This design was run with modified .lib files in place of the original ASAP7 PDK's. Gate delays, capacitances and power were changed (see the excerpt below), so these are not the results of the original ASAP7. The PDK's .lef, .gds and wire RC files are unchanged.

$ cat src/rtl/instruction_loader_pkg.sv
// Shared definitions for the boot-time program loader: FSM encoding and frame geometry.
package instruction_loader_pkg;

    localparam int BYTE_WIDTH = 8;
    localparam int HDR_BYTES  = 4;
    localparam int CHK_BYTES  = 1;
    localparam int WORD_WIDTH = BYTE_WIDTH * HDR_BYTES;

    typedef enum logic [2:0] {
        S_IDLE,
        S_HDR,
        S_DATA,
        S_WR,
        S_CHK,
        S_FIN
    } state_t;

    function automatic logic accepts_bytes(input state_t s);
        return s inside {S_HDR, S_DATA, S_CHK};
    endfunction

endpackage

$ cat src/rtl/instruction_loader_if.sv
// Byte-stream, memory-write and status signals of the program loader.
interface instruction_loader_if
    import instruction_loader_pkg::*;
#(
    parameter int ADDR_WIDTH = 10,
    parameter int DATA_WIDTH = 32
);
    logic                  start;
    logic [BYTE_WIDTH-1:0] byte_in;
    logic                  byte_valid;
    logic                  byte_ready;
    logic                  mem_we;
    logic [ADDR_WIDTH-1:0] mem_addr;
    logic [DATA_WIDTH-1:0] mem_data;
    logic                  busy;
    logic                  done;
    logic                  error;

    modport master (
        output start, byte_in, byte_valid,
        input  byte_ready, mem_we, mem_addr, mem_data, busy, done, error
    );

    modport slave (
        input  start, byte_in, byte_valid,
        output byte_ready, mem_we, mem_addr, mem_data, busy, done, error
    );
endinterface

$ cat src/rtl/instruction_loader_word_assembler.sv
// Big-endian byte-to-word shift register; last_byte flags that the next shift completes a word.
module word_assembler
    import instruction_loader_pkg::*;
(
    input  logic                  clock,
    input  logic                  reset,
    input  logic                  clear,
    input  logic                  shift_en,
    input  logic [BYTE_WIDTH-1:0] byte_in,
    output logic [WORD_WIDTH-1:0] word,
    output logic                  last_byte
);
    logic [1:0] idx;

    always_ff @(posedge clock or posedge reset) begin
        if (reset) begin
            word <= '0;
            idx  <= '0;
        end else if (clear) begin
            word <= '0;
            idx  <= '0;
        end else if (shift_en) begin
            word <= {word[WORD_WIDTH-BYTE_WIDTH-1:0], byte_in};
            idx  <= idx + 2'd1;
        end
    end

    assign last_byte = (idx == 2'(HDR_BYTES - 1));
endmodule

$ cat src/rtl/instruction_loader.sv
// Boot loader: parses a {base,count,words,xor} byte frame and writes the words to instruction memory.
module instruction_loader
    import instruction_loader_pkg::*;
#(
    parameter int ADDR_WIDTH = 10,
    parameter int DATA_WIDTH = 32,
    parameter int MEM_DEPTH  = 1024
) (
    input logic                 clock,
    input logic                 reset,
    instruction_loader_if.slave bus
);
    state_t                state, state_next;
    logic                  asm_clear, asm_shift, last_byte, xfer;
    logic [WORD_WIDTH-1:0] word, word_full;
    logic [15:0]           hdr_base, hdr_count, count;
    logic [16:0]           hdr_end;
    logic                  hdr_bad;
    logic [BYTE_WIDTH-1:0] chk;
    logic                  byte_ready, mem_we, busy, done, error;
    logic [ADDR_WIDTH-1:0] mem_addr;
    logic [DATA_WIDTH-1:0] mem_data;

    word_assembler u_asm (
        .clock    (clock),
        .reset    (reset),
        .clear    (asm_clear),
        .shift_en (asm_shift),
        .byte_in  (bus.byte_in),
        .word     (word),
        .last_byte(last_byte)
    );

    // The word including the byte being accepted right now, so header/data act on the 4th byte's edge.
    assign xfer      = bus.byte_valid && byte_ready;
    assign word_full = {word[WORD_WIDTH-BYTE_WIDTH-1:0], bus.byte_in};
    assign hdr_base  = word_full[31:16];
    assign hdr_count = word_full[15:0];
    assign hdr_end   = {1'b0, hdr_base} + {1'b0, hdr_count};
    assign hdr_bad   = (hdr_end > 17'(MEM_DEPTH));

    always_ff @(posedge clock or posedge reset) begin
        if (reset) state <= S_IDLE;
        else       state <= state_next;
    end

    always_comb begin
        state_next = state;
        asm_clear  = 1'b0;
        asm_shift  = 1'b0;
        case (state)
            S_IDLE: if (bus.start) begin
                state_next = S_HDR;
                asm_clear  = 1'b1;
            end
            S_HDR: if (xfer) begin
                asm_shift = 1'b1;
                if (last_byte) begin
                    if (hdr_bad)               state_next = S_FIN;
                    else if (hdr_count == '0)  state_next = S_CHK;
                    else                       state_next = S_DATA;
                end
            end
            S_DATA: if (xfer) begin
                asm_shift = 1'b1;
                if (last_byte) state_next = S_WR;
            end
            S_WR:    state_next = (count == 16'd1) ? S_CHK : S_DATA;
            S_CHK:   if (xfer) state_next = S_FIN;
            S_FIN:   state_next = S_IDLE;
            default: state_next = S_IDLE;
        endcase
    end

    // Status outputs are registered decodes of the next state, so they track the state register exactly.
    always_ff @(posedge clock or posedge reset) begin
        if (reset) begin
            byte_ready <= 1'b0;
            mem_we     <= 1'b0;
            busy       <= 1'b0;
            done       <= 1'b0;
            error      <= 1'b0;
            mem_addr   <= '0;
            mem_data   <= '0;
            count      <= '0;
            chk        <= '0;
        end else begin
            byte_ready <= accepts_bytes(state_next);
            mem_we     <= (state_next == S_WR);
            busy       <= state_next inside {S_HDR, S_DATA, S_WR, S_CHK};
            done       <= (state_next == S_FIN);
            case (state)
                S_IDLE: if (bus.start) begin
                    error <= 1'b0;
                    chk   <= '0;
                end
                S_HDR: if (xfer && last_byte) begin
                    if (hdr_bad) begin
                        error <= 1'b1;
                    end else if (hdr_count != '0) begin
                        count    <= hdr_count;
                        mem_addr <= hdr_base[ADDR_WIDTH-1:0];
                    end
                end
                S_DATA: if (xfer) begin
                    chk <= chk ^ bus.byte_in;
                    if (last_byte) mem_data <= DATA_WIDTH'(word_full);
                end
                S_WR: begin
                    mem_addr <= mem_addr + ADDR_WIDTH'(1);
                    count    <= count - 16'd1;
                end
                S_CHK: if (xfer) error <= (bus.byte_in != chk);
                default: ;
            endcase
        end
    end

    assign bus.byte_ready = byte_ready;
    assign bus.mem_we     = mem_we;
    assign bus.mem_addr   = mem_addr;
    assign bus.mem_data   = mem_data;
    assign bus.busy       = busy;
    assign bus.done       = done;
    assign bus.error      = error;
endmodule

$ cat src/flat_wrapper.sv
// flat-port wrapper written by rule: the top's interface ports become plain ports
module instruction_loader_flat import instruction_loader_pkg::*;
#(
    parameter int ADDR_WIDTH = 10,
    parameter int DATA_WIDTH = 32,
    parameter int MEM_DEPTH  = 1024
)
  (clock, reset, bus_start, bus_byte_in, bus_byte_valid, bus_byte_ready, bus_mem_we, bus_mem_addr, bus_mem_data, bus_busy, bus_done, bus_error);
  instruction_loader_if #(.ADDR_WIDTH(ADDR_WIDTH), .DATA_WIDTH(DATA_WIDTH)) bus_i ();
  input logic clock;
  input logic reset;
  input wire logic [$bits(bus_i.start)-1:0] bus_start;
  input wire logic [$bits(bus_i.byte_in)-1:0] bus_byte_in;
  input wire logic [$bits(bus_i.byte_valid)-1:0] bus_byte_valid;
  output wire logic [$bits(bus_i.byte_ready)-1:0] bus_byte_ready;
  output wire logic [$bits(bus_i.mem_we)-1:0] bus_mem_we;
  output wire logic [$bits(bus_i.mem_addr)-1:0] bus_mem_addr;
  output wire logic [$bits(bus_i.mem_data)-1:0] bus_mem_data;
  output wire logic [$bits(bus_i.busy)-1:0] bus_busy;
  output wire logic [$bits(bus_i.done)-1:0] bus_done;
  output wire logic [$bits(bus_i.error)-1:0] bus_error;
  assign bus_i.start = bus_start;
  assign bus_i.byte_in = bus_byte_in;
  assign bus_i.byte_valid = bus_byte_valid;
  assign bus_byte_ready = bus_i.byte_ready;
  assign bus_mem_we = bus_i.mem_we;
  assign bus_mem_addr = bus_i.mem_addr;
  assign bus_mem_data = bus_i.mem_data;
  assign bus_busy = bus_i.busy;
  assign bus_done = bus_i.done;
  assign bus_error = bus_i.error;
  instruction_loader #(.ADDR_WIDTH(ADDR_WIDTH), .DATA_WIDTH(DATA_WIDTH), .MEM_DEPTH(MEM_DEPTH)) u_core (.clock(clock), .reset(reset), .bus(bus_i));
endmodule
$ cat config.mk
export PLATFORM = asap7
export DESIGN_NAME = instruction_loader_flat
export DESIGN_NICKNAME = d
export VERILOG_FILES = /design/src/rtl/instruction_loader_pkg.sv /design/src/rtl/instruction_loader_if.sv /design/src/rtl/instruction_loader_word_assembler.sv /design/src/rtl/instruction_loader.sv /design/src/flat_wrapper.sv
export SDC_FILE = /design/constraint.sdc
export NUM_CORES = 1
export LEC_CHECK = 0
export BUFFER_PORTS_ARGS = -buffer_cell BUFx2_ASAP7_75t_R
export CELL_PAD_IN_SITES_DETAIL_PLACEMENT = 0
export CELL_PAD_IN_SITES_GLOBAL_PLACEMENT = 1
export CORE_MARGIN = 1
export CORE_UTILIZATION = 29
export CORNER = TC
export DETAILED_ROUTE_END_ITERATION = 8
export GPL_TIMING_DRIVEN = 1
export PLACE_DENSITY_LB_ADDON = 0.1
export SYNTH_ARGS = -nofsm -noshare
export SYNTH_HDL_FRONTEND = slang
export SYNTH_SLANG_ARGS = --single-unit
export TC_NLDM_LIB_FILES = /design/modified/asap7sc7p5t_AO_RVT_TT_nldm_211120.lib /design/modified/asap7sc7p5t_INVBUF_RVT_TT_nldm_220122.lib /design/modified/asap7sc7p5t_OA_RVT_TT_nldm_211120.lib /design/modified/asap7sc7p5t_SIMPLE_RVT_TT_nldm_211120.lib /design/modified/asap7sc7p5t_SEQ_RVT_TT_nldm_220123.lib
$ cat constraint.sdc
# times in ps, capacitances in fF
create_clock -name clock -period 630 [get_ports clock]
set_input_delay 31.5 -clock clock [delete_from_list [all_inputs] [get_ports clock]]
set_output_delay 31.5 -clock clock [all_outputs]
set_load 10 [all_outputs]
$ cat asap7_excerpts/config.mk
# From asap7/config.mk (excerpt)
# The design's config.mk overrides what is set with ?=.
export DONT_USE_CELLS          = *x1p*_ASAP7* *xp*_ASAP7*
export DONT_USE_CELLS          += SDF* ICG*
export IO_PLACER_H             ?= M4
export IO_PLACER_V             ?= M5
export PLACE_DENSITY ?= 0.60
export MIN_ROUTING_LAYER       ?= M2
export MIN_CLK_ROUTING_LAYER   ?= M4
export MAX_ROUTING_LAYER       ?= M7
$ cat asap7_excerpts/tech.lef
# From asap7/lef/asap7_tech_1x_201209.lef (excerpt)
LAYER M2
  TYPE ROUTING ;
  DIRECTION HORIZONTAL ;
  WIDTH 0.018 ;
  PITCH 0.045 0.036 ;
END M2
LAYER M3
  TYPE ROUTING ;
  DIRECTION VERTICAL ;
  PITCH 0.036 ;
  WIDTH 0.018 ;
END M3
LAYER M4
  TYPE ROUTING ;
  DIRECTION HORIZONTAL ;
  PITCH 0.048 ;
  WIDTH 0.024 ;
END M4
LAYER M5
  TYPE ROUTING ;
  DIRECTION VERTICAL ;
  PITCH 0.048 ;
  WIDTH 0.024 ;
END M5
LAYER M6
  TYPE ROUTING ;
  DIRECTION HORIZONTAL ;
  PITCH 0.064 ;
  WIDTH 0.032 ;
END M6
LAYER M7
  TYPE ROUTING ;
  DIRECTION VERTICAL ;
  PITCH 0.064 ;
  WIDTH 0.032 ;
  TYPE ROUTING ;
  DIRECTION VERTICAL ;
END M7
# From asap7/lef/asap7sc7p5t_28_R_1x_220121a.lef (excerpt)
SITE asap7sc7p5t
  CLASS CORE ;
  SIZE 0.054 BY 0.270 ;
END asap7sc7p5t
$ cat asap7_excerpts/setRC.tcl
# From asap7/setRC.tcl (excerpt)
# Resistance in kohm and capacitance in fF, per um of wire. Final timing uses extracted values instead.
set_layer_rc -layer M2 -resistance 4.62311E-02 -capacitance 1.84542E-01
set_layer_rc -layer M3 -resistance 3.63251E-02 -capacitance 1.53955E-01
set_layer_rc -layer M4 -resistance 2.03083E-02 -capacitance 1.89434E-01
set_layer_rc -layer M5 -resistance 1.93005E-02 -capacitance 1.71593E-01
set_layer_rc -layer M6 -resistance 1.18619E-02 -capacitance 1.76146E-01
set_layer_rc -layer M7 -resistance 1.25311E-02 -capacitance 1.47030E-01
set_wire_rc -signal -resistance 3.23151E-02 -capacitance 1.73323E-01
set_wire_rc -clock -resistance 5.13971E-02 -capacitance 1.44549E-01
$ cat asap7_excerpts/modified/cells.lib
/* Modified .lib (not the original ASAP7 values) */
/* An excerpt, not the whole library; the values are the modified ones that the flow read. Cells:
   for some kinds of gate, the type with the most total area after synthesis (run 1). Some cells of
   the worst setup path after layout (run 1) are included. Delay tables are given for some arcs of
   that path, cut to the rows and columns near its slews and loads. Where several tables fit an
   arc's edges, the slowest sets its delay; tables that set no delay on this path are left out. The
   other tables are samples, cut to their first index points. All files have the units and
   conditions of the first. Everything else is left out. */
/* /design/modified/asap7sc7p5t_AO_RVT_TT_nldm_211120.lib (modified) */
library (asap7sc7p5t_AO_RVT_TT_nldm_211120) {
  delay_model : table_lookup;
  capacitive_load_unit (1,ff);
  leakage_power_unit : "1pW";
  time_unit : "1ps";
  voltage_unit : "1V";
  nom_voltage : 0.7;
  lu_table_template (delay_template_7x7_x1) {
    variable_1 : input_net_transition;
    variable_2 : total_output_net_capacitance;
  }
  cell (AO21x1_ASAP7_75t_R) {
    area : 0.08748;
    leakage_power () {
      value : 80.0798;
    }
    pin (Y) {
      direction : output;
      function : "(A1 * A2) + (B)";
      max_capacitance : 46.08;
    }
    pin (A1) {
      direction : input;
      capacitance : 0.633868;
    }
    pin (A2) {
      direction : input;
      capacitance : 0.649823;
    }
    pin (B) {
      direction : input;
      capacitance : 0.65064;
    }
  }
  cell (AOI221x1_ASAP7_75t_R) {
    area : 0.20412;
    pin (Y) {
      direction : output;
      function : "(!A1 * !B1 * !C) + (!A1 * !B2 * !C) + (!A2 * !B1 * !C) + (!A2 * !B2 * !C)";
      max_capacitance : 46.08;
      timing () {
        related_pin : "B1";
        timing_sense : negative_unate;
        timing_type : combinational;
        when : "(A1 * !A2 * B2 * !C)";
        cell_fall (delay_template_7x7_x1) {
          index_1 ("20, 40, 80");
          index_2 ("0.72, 1.44, 2.88");
          values ( \
            "24.9511, 31.0225, 42.9214", \
            "32.5138, 39.9288, 52.2631", \
            "42.8279, 52.8151, 68.773" \
          );
        }
      }
    }
    pin (A1) {
      direction : input;
      capacitance : 1.0058;
    }
    pin (A2) {
      direction : input;
      capacitance : 0.952427;
    }
    pin (B1) {
      direction : input;
      capacitance : 1.00543;
    }
    pin (B2) {
      direction : input;
      capacitance : 0.95886;
    }
    pin (C) {
      direction : input;
      capacitance : 0.99095;
    }
  }
}
/* /design/modified/asap7sc7p5t_INVBUF_RVT_TT_nldm_220122.lib (modified) */
library (asap7sc7p5t_INVBUF_RVT_TT_nldm_211120) {
  lu_table_template (delay_template_7x7_x1) {
    variable_1 : input_net_transition;
    variable_2 : total_output_net_capacitance;
  }
  cell (BUFx2_ASAP7_75t_R) {
    area : 0.0729;
    leakage_power () {
      value : 72.3058;
    }
    pin (Y) {
      direction : output;
      function : "A";
      max_capacitance : 92.16;
      timing () {
        related_pin : "A";
        timing_sense : positive_unate;
        timing_type : combinational;
        cell_rise (delay_template_7x7_x1) {
          index_1 ("5, 10, 20");
          index_2 ("1.44, 2.88");
          values ( \
            "14.3968, 17.2155", \
            "15.9081, 18.6676", \
            "18.6545, 21.4326" \
          );
        }
      }
    }
    pin (A) {
      direction : input;
      capacitance : 0.550307;
    }
  }
  cell (INVx1_ASAP7_75t_R) {
    area : 0.04374;
    leakage_power () {
      value : 26.091;
    }
    pin (Y) {
      direction : output;
      function : "!A";
      max_capacitance : 46.08;
      timing () {
        related_pin : "A";
        timing_sense : negative_unate;
        timing_type : combinational;
        cell_rise (delay_template_7x7_x1) {
          index_1 ("40, 80");
          index_2 ("1.44, 2.88");
          values ( \
            "19.8707, 27.1067", \
            "26.9984, 37.1911" \
          );
        }
      }
    }
    pin (A) {
      direction : input;
      capacitance : 0.700519;
    }
  }
}
/* /design/modified/asap7sc7p5t_OA_RVT_TT_nldm_211120.lib (modified) */
library (asap7sc7p5t_OA_RVT_TT_nldm_211120) {
  lu_table_template (delay_template_7x7_x1) {
    variable_1 : input_net_transition;
    variable_2 : total_output_net_capacitance;
  }
  power_lut_template (power_template_7x7_x1) {
    variable_1 : input_transition_time;
    variable_2 : total_output_net_capacitance;
  }
  cell (OA21x2_ASAP7_75t_R) {
    area : 0.10206;
    leakage_power () {
      value : 81.7981;
    }
    pin (Y) {
      direction : output;
      function : "(A1 * B) + (A2 * B)";
      max_capacitance : 92.16;
      timing () {
        related_pin : "A2";
        timing_sense : positive_unate;
        timing_type : combinational;
        cell_fall (delay_template_7x7_x1) {
          index_1 ("20, 40");
          index_2 ("11.52, 23.04, 46.08");
          values ( \
            "39.9523, 55.9621, 87.5851", \
            "44.9957, 61.0199, 92.6218" \
          );
        }
      }
      internal_power () {
        related_pin : "B";
        when : "(!A1 * A2)";
        rise_power (power_template_7x7_x1) {
          index_1 ("5, 10, 20");
          index_2 ("1.44, 2.88, 5.76");
          values ( \
            "0.224838, 0.235703, 0.246727", \
            "0.220045, 0.230582, 0.241888", \
            "0.214628, 0.219506, 0.231785" \
          );
        }
      }
    }
    pin (A1) {
      direction : input;
      capacitance : 0.465935;
    }
    pin (A2) {
      direction : input;
      capacitance : 0.491308;
    }
    pin (B) {
      direction : input;
      capacitance : 0.481029;
    }
  }
}
/* /design/modified/asap7sc7p5t_SIMPLE_RVT_TT_nldm_211120.lib (modified) */
library (asap7sc7p5t_SIMPLE_RVT_TT_nldm_211120) {
  lu_table_template (delay_template_7x7_x1) {
    variable_1 : input_net_transition;
    variable_2 : total_output_net_capacitance;
  }
  power_lut_template (power_template_7x7_x1) {
    variable_1 : input_transition_time;
    variable_2 : total_output_net_capacitance;
  }
  cell (AND3x1_ASAP7_75t_R) {
    area : 0.08748;
    leakage_power () {
      value : 52.3952;
    }
    pin (Y) {
      direction : output;
      function : "(A * B * C)";
      max_capacitance : 46.08;
      timing () {
        related_pin : "C";
        timing_sense : positive_unate;
        timing_type : combinational;
        cell_fall (delay_template_7x7_x1) {
          index_1 ("40, 80");
          index_2 ("0.72, 1.44, 2.88");
          values ( \
            "37.148, 41.148, 48.3913", \
            "47.9645, 52.1707, 59.45" \
          );
        }
      }
    }
    pin (A) {
      direction : input;
      capacitance : 0.560267;
    }
    pin (B) {
      direction : input;
      capacitance : 0.525364;
    }
    pin (C) {
      direction : input;
      capacitance : 0.524675;
    }
  }
  cell (MAJx2_ASAP7_75t_R) {
    area : 0.13122;
    leakage_power () {
      value : 106.186;
    }
    pin (Y) {
      direction : output;
      function : "(A * B) + (A * C) + (B * C)";
      max_capacitance : 92.16;
      timing () {
        related_pin : "A";
        timing_sense : positive_unate;
        timing_type : combinational;
        cell_rise (delay_template_7x7_x1) {
          index_1 ("5, 10");
          index_2 ("1.44, 2.88, 5.76");
          values ( \
            "32.4917, 38.2572, 48.0467", \
            "34.7034, 40.4575, 50.2465" \
          );
        }
      }
    }
    pin (A) {
      direction : input;
      capacitance : 0.555785;
    }
    pin (B) {
      direction : input;
      capacitance : 1.04877;
    }
    pin (C) {
      direction : input;
      capacitance : 0.891879;
    }
  }
  cell (NAND2x1_ASAP7_75t_R) {
    area : 0.08748;
    leakage_power () {
      value : 64.7772;
    }
    pin (Y) {
      direction : output;
      function : "(!A) + (!B)";
      max_capacitance : 46.08;
      timing () {
        related_pin : "A";
        timing_sense : negative_unate;
        timing_type : combinational;
        cell_rise (delay_template_7x7_x1) {
          index_1 ("5, 10, 20");
          index_2 ("0.72, 1.44");
          values ( \
            "13.4902, 17.3437", \
            "15.7203, 19.7002", \
            "20.4759, 24.3809" \
          );
        }
      }
    }
    pin (A) {
      direction : input;
      capacitance : 0.901067;
    }
    pin (B) {
      direction : input;
      capacitance : 0.901201;
    }
  }
  cell (NOR2x1_ASAP7_75t_R) {
    area : 0.08748;
    leakage_power () {
      value : 38.5695;
    }
    pin (Y) {
      direction : output;
      function : "(!A * !B)";
      max_capacitance : 46.08;
      timing () {
        related_pin : "A";
        timing_sense : negative_unate;
        timing_type : combinational;
        cell_rise (delay_template_7x7_x1) {
          index_1 ("5, 10");
          index_2 ("0.72, 1.44, 2.88");
          values ( \
            "10.2557, 13.356, 19.4637", \
            "11.9173, 15.042, 21.1814" \
          );
        }
      }
    }
    pin (A) {
      direction : input;
      capacitance : 1.15156;
    }
    pin (B) {
      direction : input;
      capacitance : 1.16976;
    }
  }
  cell (OR3x1_ASAP7_75t_R) {
    area : 0.08748;
    leakage_power () {
      value : 78.0413;
    }
    pin (Y) {
      direction : output;
      function : "(A) + (B) + (C)";
      max_capacitance : 46.08;
      internal_power () {
        related_pin : "C";
        rise_power (power_template_7x7_x1) {
          index_1 ("5, 10");
          index_2 ("0.72, 1.44, 2.88");
          values ( \
            "0.0917685, 0.095608, 0.0989206", \
            "0.088385, 0.0921531, 0.0960668" \
          );
        }
      }
    }
    pin (A) {
      direction : input;
      capacitance : 0.66249;
    }
    pin (B) {
      direction : input;
      capacitance : 0.619429;
    }
    pin (C) {
      direction : input;
      capacitance : 0.61975;
    }
  }
  cell (OR4x1_ASAP7_75t_R) {
    area : 0.10206;
    pin (Y) {
      direction : output;
      function : "(A) + (B) + (C) + (D)";
      max_capacitance : 46.08;
      timing () {
        related_pin : "A";
        timing_sense : positive_unate;
        timing_type : combinational;
        cell_fall (delay_template_7x7_x1) {
          index_1 ("20, 40, 80");
          index_2 ("1.44, 2.88");
          values ( \
            "49.4707, 57.8329", \
            "56.7144, 65.0112", \
            "67.9507, 76.8054" \
          );
        }
      }
    }
    pin (A) {
      direction : input;
      capacitance : 0.667716;
    }
    pin (B) {
      direction : input;
      capacitance : 0.618078;
    }
    pin (C) {
      direction : input;
      capacitance : 0.61351;
    }
    pin (D) {
      direction : input;
      capacitance : 0.6353;
    }
  }
  cell (TIEHIx1_ASAP7_75t_R) {
    area : 0.04374;
    leakage_power () {
      value : 0.31566;
    }
    pin (H) {
      direction : output;
      function : "1";
    }
  }
  cell (XNOR2x2_ASAP7_75t_R) {
    area : 0.16038;
    leakage_power () {
      value : 160.845;
    }
    pin (Y) {
      direction : output;
      function : "(A * B) + (!A * !B)";
      max_capacitance : 92.16;
      timing () {
        related_pin : "A";
        timing_sense : positive_unate;
        timing_type : combinational;
        when : "B";
        cell_rise (delay_template_7x7_x1) {
          index_1 ("5, 10, 20");
          index_2 ("1.44, 2.88, 5.76");
          values ( \
            "22.791, 26.6373, 33.2426", \
            "23.9926, 27.8385, 34.4451", \
            "26.3324, 30.1655, 36.7475" \
          );
        }
      }
    }
    pin (A) {
      direction : input;
      capacitance : 0.885116;
    }
    pin (B) {
      direction : input;
      capacitance : 0.855717;
    }
  }
}
/* /design/modified/asap7sc7p5t_SEQ_RVT_TT_nldm_220123.lib (modified) */
library (asap7sc7p5t_SEQ_RVT_TT_nldm_220123) {
  lu_table_template (delay_template_7x7) {
    variable_1 : input_net_transition;
    variable_2 : total_output_net_capacitance;
  }
  power_lut_template (passive_power_template_7x1) {
    variable_1 : input_transition_time;
  }
  cell (DFFASRHQNx1_ASAP7_75t_R) {
    area : 0.37908;
    leakage_power () {
      value : 115.422;
    }
    pin (QN) {
      direction : output;
      function : "IQN";
      max_capacitance : 46.08;
      timing () {
        related_pin : "CLK";
        timing_sense : non_unate;
        timing_type : rising_edge;
        cell_fall (delay_template_7x7) {
          index_1 ("10, 20, 40");
          index_2 ("2.88, 5.76");
          values ( \
            "89.629, 107.087", \
            "93.9981, 111.459", \
            "101.366, 118.832" \
          );
        }
      }
    }
    pin (CLK) {
      direction : input;
      capacitance : 0.425867;
      internal_power () {
        when : "(!D * !RESETN * !SETN * !QN)";
        rise_power (passive_power_template_7x1) {
          index_1 ("5, 10");
          values ( \
            "0.221622, 0.21921" \
          );
        }
      }
    }
    pin (D) {
      direction : input;
      capacitance : 0.516745;
    }
    pin (RESETN) {
      direction : input;
      capacitance : 0.680607;
    }
    pin (SETN) {
      direction : input;
      capacitance : 0.993094;
    }
    ff (IQN,IQNN) {
      clear : "!SETN";
      clocked_on : "CLK";
      next_state : "!D";
      preset : "!RESETN";
    }
  }
}
# results with the modified .lib
The excerpt's cells in the synthesized netlist (run 1)
{"cell_type": "DFFASRHQNx1", "count": 100, "total_area_um2": 37.908}
{"cell_type": "OA21x2", "count": 57, "total_area_um2": 5.817}
{"cell_type": "OR3x1", "count": 58, "total_area_um2": 5.074}
{"cell_type": "INVx1", "count": 97, "total_area_um2": 4.243}
{"cell_type": "NAND2x1", "count": 41, "total_area_um2": 3.587}
{"cell_type": "XNOR2x2", "count": 22, "total_area_um2": 3.528}
{"cell_type": "AO21x1", "count": 39, "total_area_um2": 3.412}
{"cell_type": "AND3x1", "count": 34, "total_area_um2": 2.974}
{"cell_type": "BUFx2", "count": 36, "total_area_um2": 2.624}
{"cell_type": "NOR2x1", "count": 16, "total_area_um2": 1.400}
{"cell_type": "OR4x1", "count": 10, "total_area_um2": 1.021}
{"cell_type": "MAJx2", "count": 4, "total_area_um2": 0.525}
{"cell_type": "AOI221x1", "count": 1, "total_area_um2": 0.204}
{"cell_type": "TIEHIx1", "count": 1, "total_area_um2": 0.044}
{"cell_type": "other types (28)", "count": 196, "total_area_um2": 24.684}
{"cell_type": "total", "count": 712, "total_area_um2": 97.044}

Cell delays on the worst setup path of the routed design (run 1)
With extracted wires. A load is pins plus wire; the timer also models wire resistance, so a delay can differ from the table's value at that load.
{"block": "layout_launch", "kind": "flip-flop to flip-flop", "launch_clock_arrival_ps": 55.0}
{"cell_type": "DFFASRHQNx1", "pins": "CLK->QN", "edges": "rise->fall", "wire_delay_in_ps": 0.0, "input_transition_ps": 22.7, "load_cap_fF": 3.12, "arc_delay_ps": 96.3}
{"cell_type": "INVx1", "pins": "A->Y", "edges": "fall->rise", "wire_delay_in_ps": 0.2, "input_transition_ps": 52.3, "load_cap_fF": 2.11, "arc_delay_ps": 25.8}
{"cell_type": "AO22x1", "pins": "B2->Y", "edges": "rise->rise", "wire_delay_in_ps": 0.3, "input_transition_ps": 30.7, "load_cap_fF": 2.50, "arc_delay_ps": 50.9}
{"cell_type": "AO32x1", "pins": "B1->Y", "edges": "rise->rise", "wire_delay_in_ps": 0.1, "input_transition_ps": 40.1, "load_cap_fF": 1.98, "arc_delay_ps": 55.8}
{"cell_type": "AOI221x1", "pins": "B1->Y", "edges": "rise->fall", "wire_delay_in_ps": 0.2, "input_transition_ps": 35.4, "load_cap_fF": 2.84, "arc_delay_ps": 49.5}
{"cell_type": "AND3x1", "pins": "C->Y", "edges": "fall->fall", "wire_delay_in_ps": 0.8, "input_transition_ps": 77.3, "load_cap_fF": 0.69, "arc_delay_ps": 47.0}
{"cell_type": "OR5x1", "pins": "C->Y", "edges": "fall->fall", "wire_delay_in_ps": 0.1, "input_transition_ps": 14.3, "load_cap_fF": 3.67, "arc_delay_ps": 76.0}
{"cell_type": "OR4x1", "pins": "A->Y", "edges": "fall->fall", "wire_delay_in_ps": 0.6, "input_transition_ps": 48.9, "load_cap_fF": 2.41, "arc_delay_ps": 64.8}
{"cell_type": "OA21x2", "pins": "A2->Y", "edges": "fall->fall", "wire_delay_in_ps": 0.2, "input_transition_ps": 34.0, "load_cap_fF": 16.72, "arc_delay_ps": 49.4}
{"cell_type": "AO21x1", "pins": "B->Y", "edges": "fall->fall", "wire_delay_in_ps": 1.8, "input_transition_ps": 56.5, "load_cap_fF": 0.80, "arc_delay_ps": 44.9}
{"cell_type": "AO221x1", "pins": "B1->Y", "edges": "fall->fall", "wire_delay_in_ps": 0.1, "input_transition_ps": 16.1, "load_cap_fF": 0.63, "arc_delay_ps": 41.4}
{"block": "layout_path_end", "arrival_ps": 661.2, "required_time_ps": 680.1, "path_slack_ps": 18.9}

# results with the modified .lib
==> qor.yml, run 1 <==
clkSinkCount: 100
grt_pass1_vias: 6648
ios: 59
hold_violations: 0
fmax_mhz: 1640
syn_inst: 712
finalSetupViolCount: 0
critPathKind: "register to register"
finalCritPeriodShare: 0.970
viasPerCell: 7.30
drc: 0
start_util: 0.294
gp_routability_congestion: 0.582
chipHeight_microns: 20.3
ctsHtreeMaxLevel: 3
clk_latency_ps: 58
rr_worst_depth: 10
wl_per_cell_microns: 2.58
dieArea_sq_um: 412
fin_cells: 1015
clk_pin_slew_worst_paths_ps: 24
cp.required_ps: 680
vias: 7413
drv_cap: 0
clockRootBuffer: "BUFx4"
peakVddDrop_mv: 1.66
syn_to_final_growth_pct: 14.4
ys_seq_elements: 100
syn_area_sq_um: 97.0
synthAdderAreaFrac: 0.00541
final_cell_mix: "100 x DFFASRHQNx1, 100 x TIEHIx1, 96 x INVx1, 61 x BUFx2, 58 x OR3x1"
outcome: "completed"
drt_iter0_markers: 142
cp-end-kind: "register"
hold_path.class: "input port to asynchronous set/reset pin"
layout.nets: 889
cp-start-kind: "register"
yosysWarningCount: 1
synth_comb_area_leader: "compound AO/OA/AOI/OAI gates"
overflow: 0
rows: 67
fin_tns_setup_ps: 0
postRouteAntennaNets: 0
synth_top_area_frac: 0.391
avgSynthCellArea_sq_um: 0.136
grt_usage: 0.0773
grt_max_degree: 68
synthTopCellsByArea: "DFFASRHQNx1 39%, OA21x2 6.0%, OR3x1 5.2%, INVx1 4.4%, NAND2x1 3.7%"
cts.repair.resized: 0
grt_pass1_wl_mm: 3.89
hpwl_mm: 1.94
die_w_microns: 20.3
synth-compound-area-share: 0.242
worstPathArrival_ps: 661
synth_cell_types: 42
drv_slew: 0
portBuffers: 58
skew_ps: 5.88
synth_ff_type: "DFFASRHQNx1"
wl_mm: 2.62
cts_made_buffers: 9
synth_xor_area_frac: 0.0631
synthArstFlopShare: 1.00
clock_path_buffers: 2
leakage_nw: 45.4
firstDrtPassIters: 4
drive_gt1_frac: 0.323
num_antenna_cells: 0
cp_max_fo: 18
seq_area_frac_synth: 0.391
synthSimpleGateAreaFrac: 0.219
yosys.area.top_type: "DFFASRHQNx1"
min_period_ps: 611
cts_tree: "built"
rsz0062_at_grt: "no"
cellPowerDensity_nw_per_um2: 7770
max_slew_margin: 0.357
dp_cells: 995
worstMarginPinSlew_ps: 206
core_sq_um: 330
cells by family (layout without fill, tap and decap cells):
kind of cell / after synthesis / after routing
AND/OR/NAND/NOR: 230 / 230
other: 1 / 100
flip-flops: 100 / 100
XOR/XNOR: 38 / 38
adder cells (fa/ha/maj): 4 / 4
AO/OA/AOI/OAI: 199 / 199
buffers and inverters: 140 / 210
cell usage after synthesis (all sizes together) (5+ instances only):
library cell,instances
AND4,5
AND2,33
AO221,9
OA211,8
DFFASRHQN,100
NOR2,16
NAND2,41
OAI21,24
OR4,10
AOI211,8
BUF,43
AO22,11
AOI21,9
INV,97
OR3,58
AO32,8
OAI22,12
OR2,19
XOR2,14
AND3,34
XNOR2,24
OA21,57
AO21,39
final timing paths:
check,slack [ps],end,startpoint
setup reg to reg,19,u_core.count[9],u_core.u_asm.word[15]
hold reg to reg,72,u_core.count[4],u_core.count[4]
max in group asynchronous,488,u_core.chk[2],reset
setup / recovery,19,u_core.count[9],u_core.u_asm.word[15]
hold / removal,7,u_core.bus.mem_data[6],reset
min in group clock,9,u_core.chk[0],bus_byte_in[0]
cell type report:
class	instances	area, sq um
clock inverter	3	0.233
tap	134	3.91
fill	1687	219
timing repair buffer	98	7.71
tie	100	4.37
sequential	100	37.9
multi-input combinational	471	51.4
inverter	97	4.27
clock buffer	12	1.27
power breakdown:
group | switching, mW | internal, mW
clock network | 0.0629 | 0.0370
logic | 0.315 | 0.243
registers | 0.0418 | 0.164
total | 0.419 | 0.443
worst max-delay path, stage by stage (launching register included):
cell	delay, ps
DFFASRHQNx1	96
INVx1	26
AO22x1	51
AO32x1	56
AOI221x1	50
AND3x1	47
OR5x1	76
OR4x1	65
OA21x2	49
AO21x1	45
AO221x1	41
what timing repair did:
action | 4_1_cts | 5_1_grt
setup endpoints to repair | 0 | 20
setup buffers | 0 | 4
endpoints found under the hold margin | 1 | 0
hold buffers | 1 | 0
registers in the layout, indices dropped and copies added (netlist names):
name and cells:
u_core.bus.busy 1, u_core.bus.done 1, u_core.bus.mem_data 32, u_core.u_asm.idx 2, u_core.bus.mem_we 1, u_core.bus.mem_addr 10
u_core.chk 8, u_core.bus.byte_ready 1, u_core.u_asm.word 24, u_core.bus.error 1, u_core.count 16, u_core.state 3
metal layers:
metal	GRT usage	wire length [microns]
M2	0.195	1180
M3	0.148	1220
M4	0.0164	160
M5	0.0184	52
M6	0	0
M7	0	0
through the flow:
step	hold slack, ps	cell area, sq um	utilization	setup slack, ps	power (mW)
detailed placement	67.5	109	0.330	2.14	0.758
CTS	6.86	111	0.335	1.52	0.861
global placement	64.8	109	0.330	10.1	0.759
floorplan	55.7	101	-	21.8	0.663
finish	7.03	111	0.336	18.9	0.863
global route	5.19	111	0.336	3.05	0.899
Note: power is estimated with default switching activity, not from simulation.
==> inputs of run 2 (changes only) <==
--- a/config.mk
+++ b/config.mk
@@ -8,12 +8,15 @@
 export BUFFER_PORTS_ARGS = -buffer_cell BUFx2_ASAP7_75t_R
 export CELL_PAD_IN_SITES_DETAIL_PLACEMENT = 0
 export CELL_PAD_IN_SITES_GLOBAL_PLACEMENT = 1
+export CORE_ASPECT_RATIO = 1.5
 export CORE_MARGIN = 1
 export CORE_UTILIZATION = 29
 export CORNER = TC
 export DETAILED_ROUTE_END_ITERATION = 8
 export GPL_TIMING_DRIVEN = 1
 export PLACE_DENSITY_LB_ADDON = 0.1
+export RECOVER_POWER = 100
+export SLEW_MARGIN = 40
 export SYNTH_ARGS = -nofsm -noshare
 export SYNTH_HDL_FRONTEND = slang
 export SYNTH_SLANG_ARGS = --single-unit
# results with the modified .lib
==> run 2 against run 1 <==
The run now ends with max-slew violations unresolved. Largest power group unchanged. Clock power grew 33%. Sequential share of layout area shrank 0.56 points. Total power grew 3.7%. Final area grew 1.7%. Sequential power is essentially flat. Register-to-register slack lost 7 ps. Combinational power is essentially flat. Flip-flop and latch count is the same. Clock skew shrank 0.92 ps.
==> qor.yml, run 2 (synthesized netlist as in run 1, its figures left out) <==
rows: 82
power_frac_comb: 0.621
syn_to_final_growth_pct: 16.3
overflow: 0
rsz0062_at_grt: "no"
top_regs: "u_core.bus.mem_data x32, u_core.u_asm.word x24, u_core.count x16"
max_slew_margin: -0.125
outcome: "finished with violations"
dp_cells: 1029
vias: 7222
register_area_sq_um: 37.9
seqPwrFrac: 0.230
p_sw_frac: 0.480
p_int_mw: 0.465
fin_tns_setup_ps: 0
grt_pass1_vias: 6631
layout.nets: 891
cp.required_ps: 672
cts.repair.resized: 0
finalCritPeriodShare: 0.981
clk_latency_ps: 50
wl_mm: 2.66
clockRootBuffer: "BUFx8"
cp_max_fo: 18
grt_pass1_wl_mm: 3.92
num_antenna_cells: 0
drive_gt1_frac: 0.324
clk_pin_slew_worst_paths_ps: 17
skew_ps: 4.96
crit_path_cell_trace: "BUFx6f > XNOR2x1 > AND2x4 > AO32x1 > AOI221x1 > AOI211x1 > OR5x1 > OR4x1 > OA21x2 > OR3x1 > AO22x2"
worstMarginPinSlew_ps: 360
core_sq_um: 330
postRouteAntennaNets: 0
clkSinkCount: 100
critPathKind: "register to register"
drt_iter0_markers: 177
violations: "max-slew violations"
fmax_mhz: 1620
power_frac_clock: 0.149
totalPowerFinal_mw: 0.895
leakage_nw: 46.0
largest_reg_flops: 32
cellPowerDensity_nw_per_um2: 7920
grt_max_degree: 58
final_cell_mix: "100 x DFFASRHQNx1, 100 x TIEHIx1, 97 x INVx1, 65 x BUFx2, 58 x OR3x1"
multi_input_comb_area_sq_um: 51.2
ios: 59
clock_path_buffers: 2
worstPathArrival_ps: 660
chipHeight_microns: 24.4
die_w_microns: 16.9
firstDrtPassIters: 4
gp_routability_congestion: 0.581
hold_violations: 0
wl_per_cell_microns: 2.53
cp-start-kind: "register"
cpPeakStageDelay_ps: 84
dieArea_sq_um: 413
drc: 0
fin_cells: 1048
cts_tree: "built"
grt_usage: 0.0786
cts_made_buffers: 9
hold-worst-slack_ps: 7.11
switching_power_mw: 0.430
peakVddDrop_mv: 1.77
drv_cap: 0
cp-end-kind: "register"
start_util: 0.294
hpwl_mm: 2.00
slowest_stage: "OR5x1"
largest_register: "u_core.bus.mem_data"
finalSetupViolCount: 0
viasPerCell: 6.89
hold_path.class: "input port to register"
drv_slew: 45
ctsHtreeMaxLevel: 3
n_fill_cell: 1646
reg2reg_slack_ps: 12
portBuffers: 58
min_period_ps: 618
-- run 2: stage by stage --
step	setup WS [ps]	instance area, sq um	util
4_1_cts	0.832	113	0.342
6_report	12.0	113	0.342
5_1_grt	1.14	113	0.342
3_3_place_gp	14.7	110	0.334
2_1_floorplan	21.8	101	-
3_5_place_dp	7.16	110	0.335
-- run 2: area by class of cell --
type	instances	share of cell area
multi-input combinational	471	0.453
sequential	100	0.336
timing repair buffer	100	0.0696
tap	164	0.0424
tie	100	0.0387
inverter	97	0.0376
clock buffer	10	0.0155
clock inverter	6	0.00697
-- run 2: worst max-delay path, delay by kind of cell (launching register included) --
family,cells,cell delay (ps)
AND/OR/NAND/NOR,4,242
AO/OA/AOI/OAI,5,227
flip-flops,1,80
XOR/XNOR,1,27
buffers and inverters,1,25
-- run 2: what timing repair did --
action,in CTS,in global routing
endpoints found under the hold margin,43,0
hold buffers,1,0
setup endpoints to repair,0,18
setup buffers,0,1
-- run 2: worst paths after layout --
check / from / end / depth (start not counted)
min reg2reg: u_core.count[4] / u_core.count[4] / 1
min in group asynchronous: reset / u_core.bus.mem_data[23] / 3
min: bus_byte_in[4] / u_core.count[4] / 3
max reg2reg: u_core.u_asm.word[15] / u_core.bus.mem_addr[1] / 11
max in group asynchronous: reset / u_core.u_asm.word[15] / 5
max: u_core.u_asm.word[15] / u_core.bus.mem_addr[1] / 11
-- run 2: power by group through the flow --
stage	sequential (mW)	clock [mW]	combinational, mW
after floorplan	0.209	0	0.455
after detailed placement	0.210	0	0.554
after global placement	0.209	0	0.552
final	0.205	0.133	0.556
after CTS	0.207	0.137	0.556
after global routing	0.209	0.143	0.578
-- run 2: routing by layer --
metal,global-route usage,vias to the layer above,share of wire,routed length [microns]
M7,0,-,0,0
M6,0,0,0,0
M5,0.0181,0,0.021,56
M4,0.0164,54,0.054,144
M3,0.181,305,0.56,1480
M2,0.162,4192,0.37,971
M1,-,2671,-,-
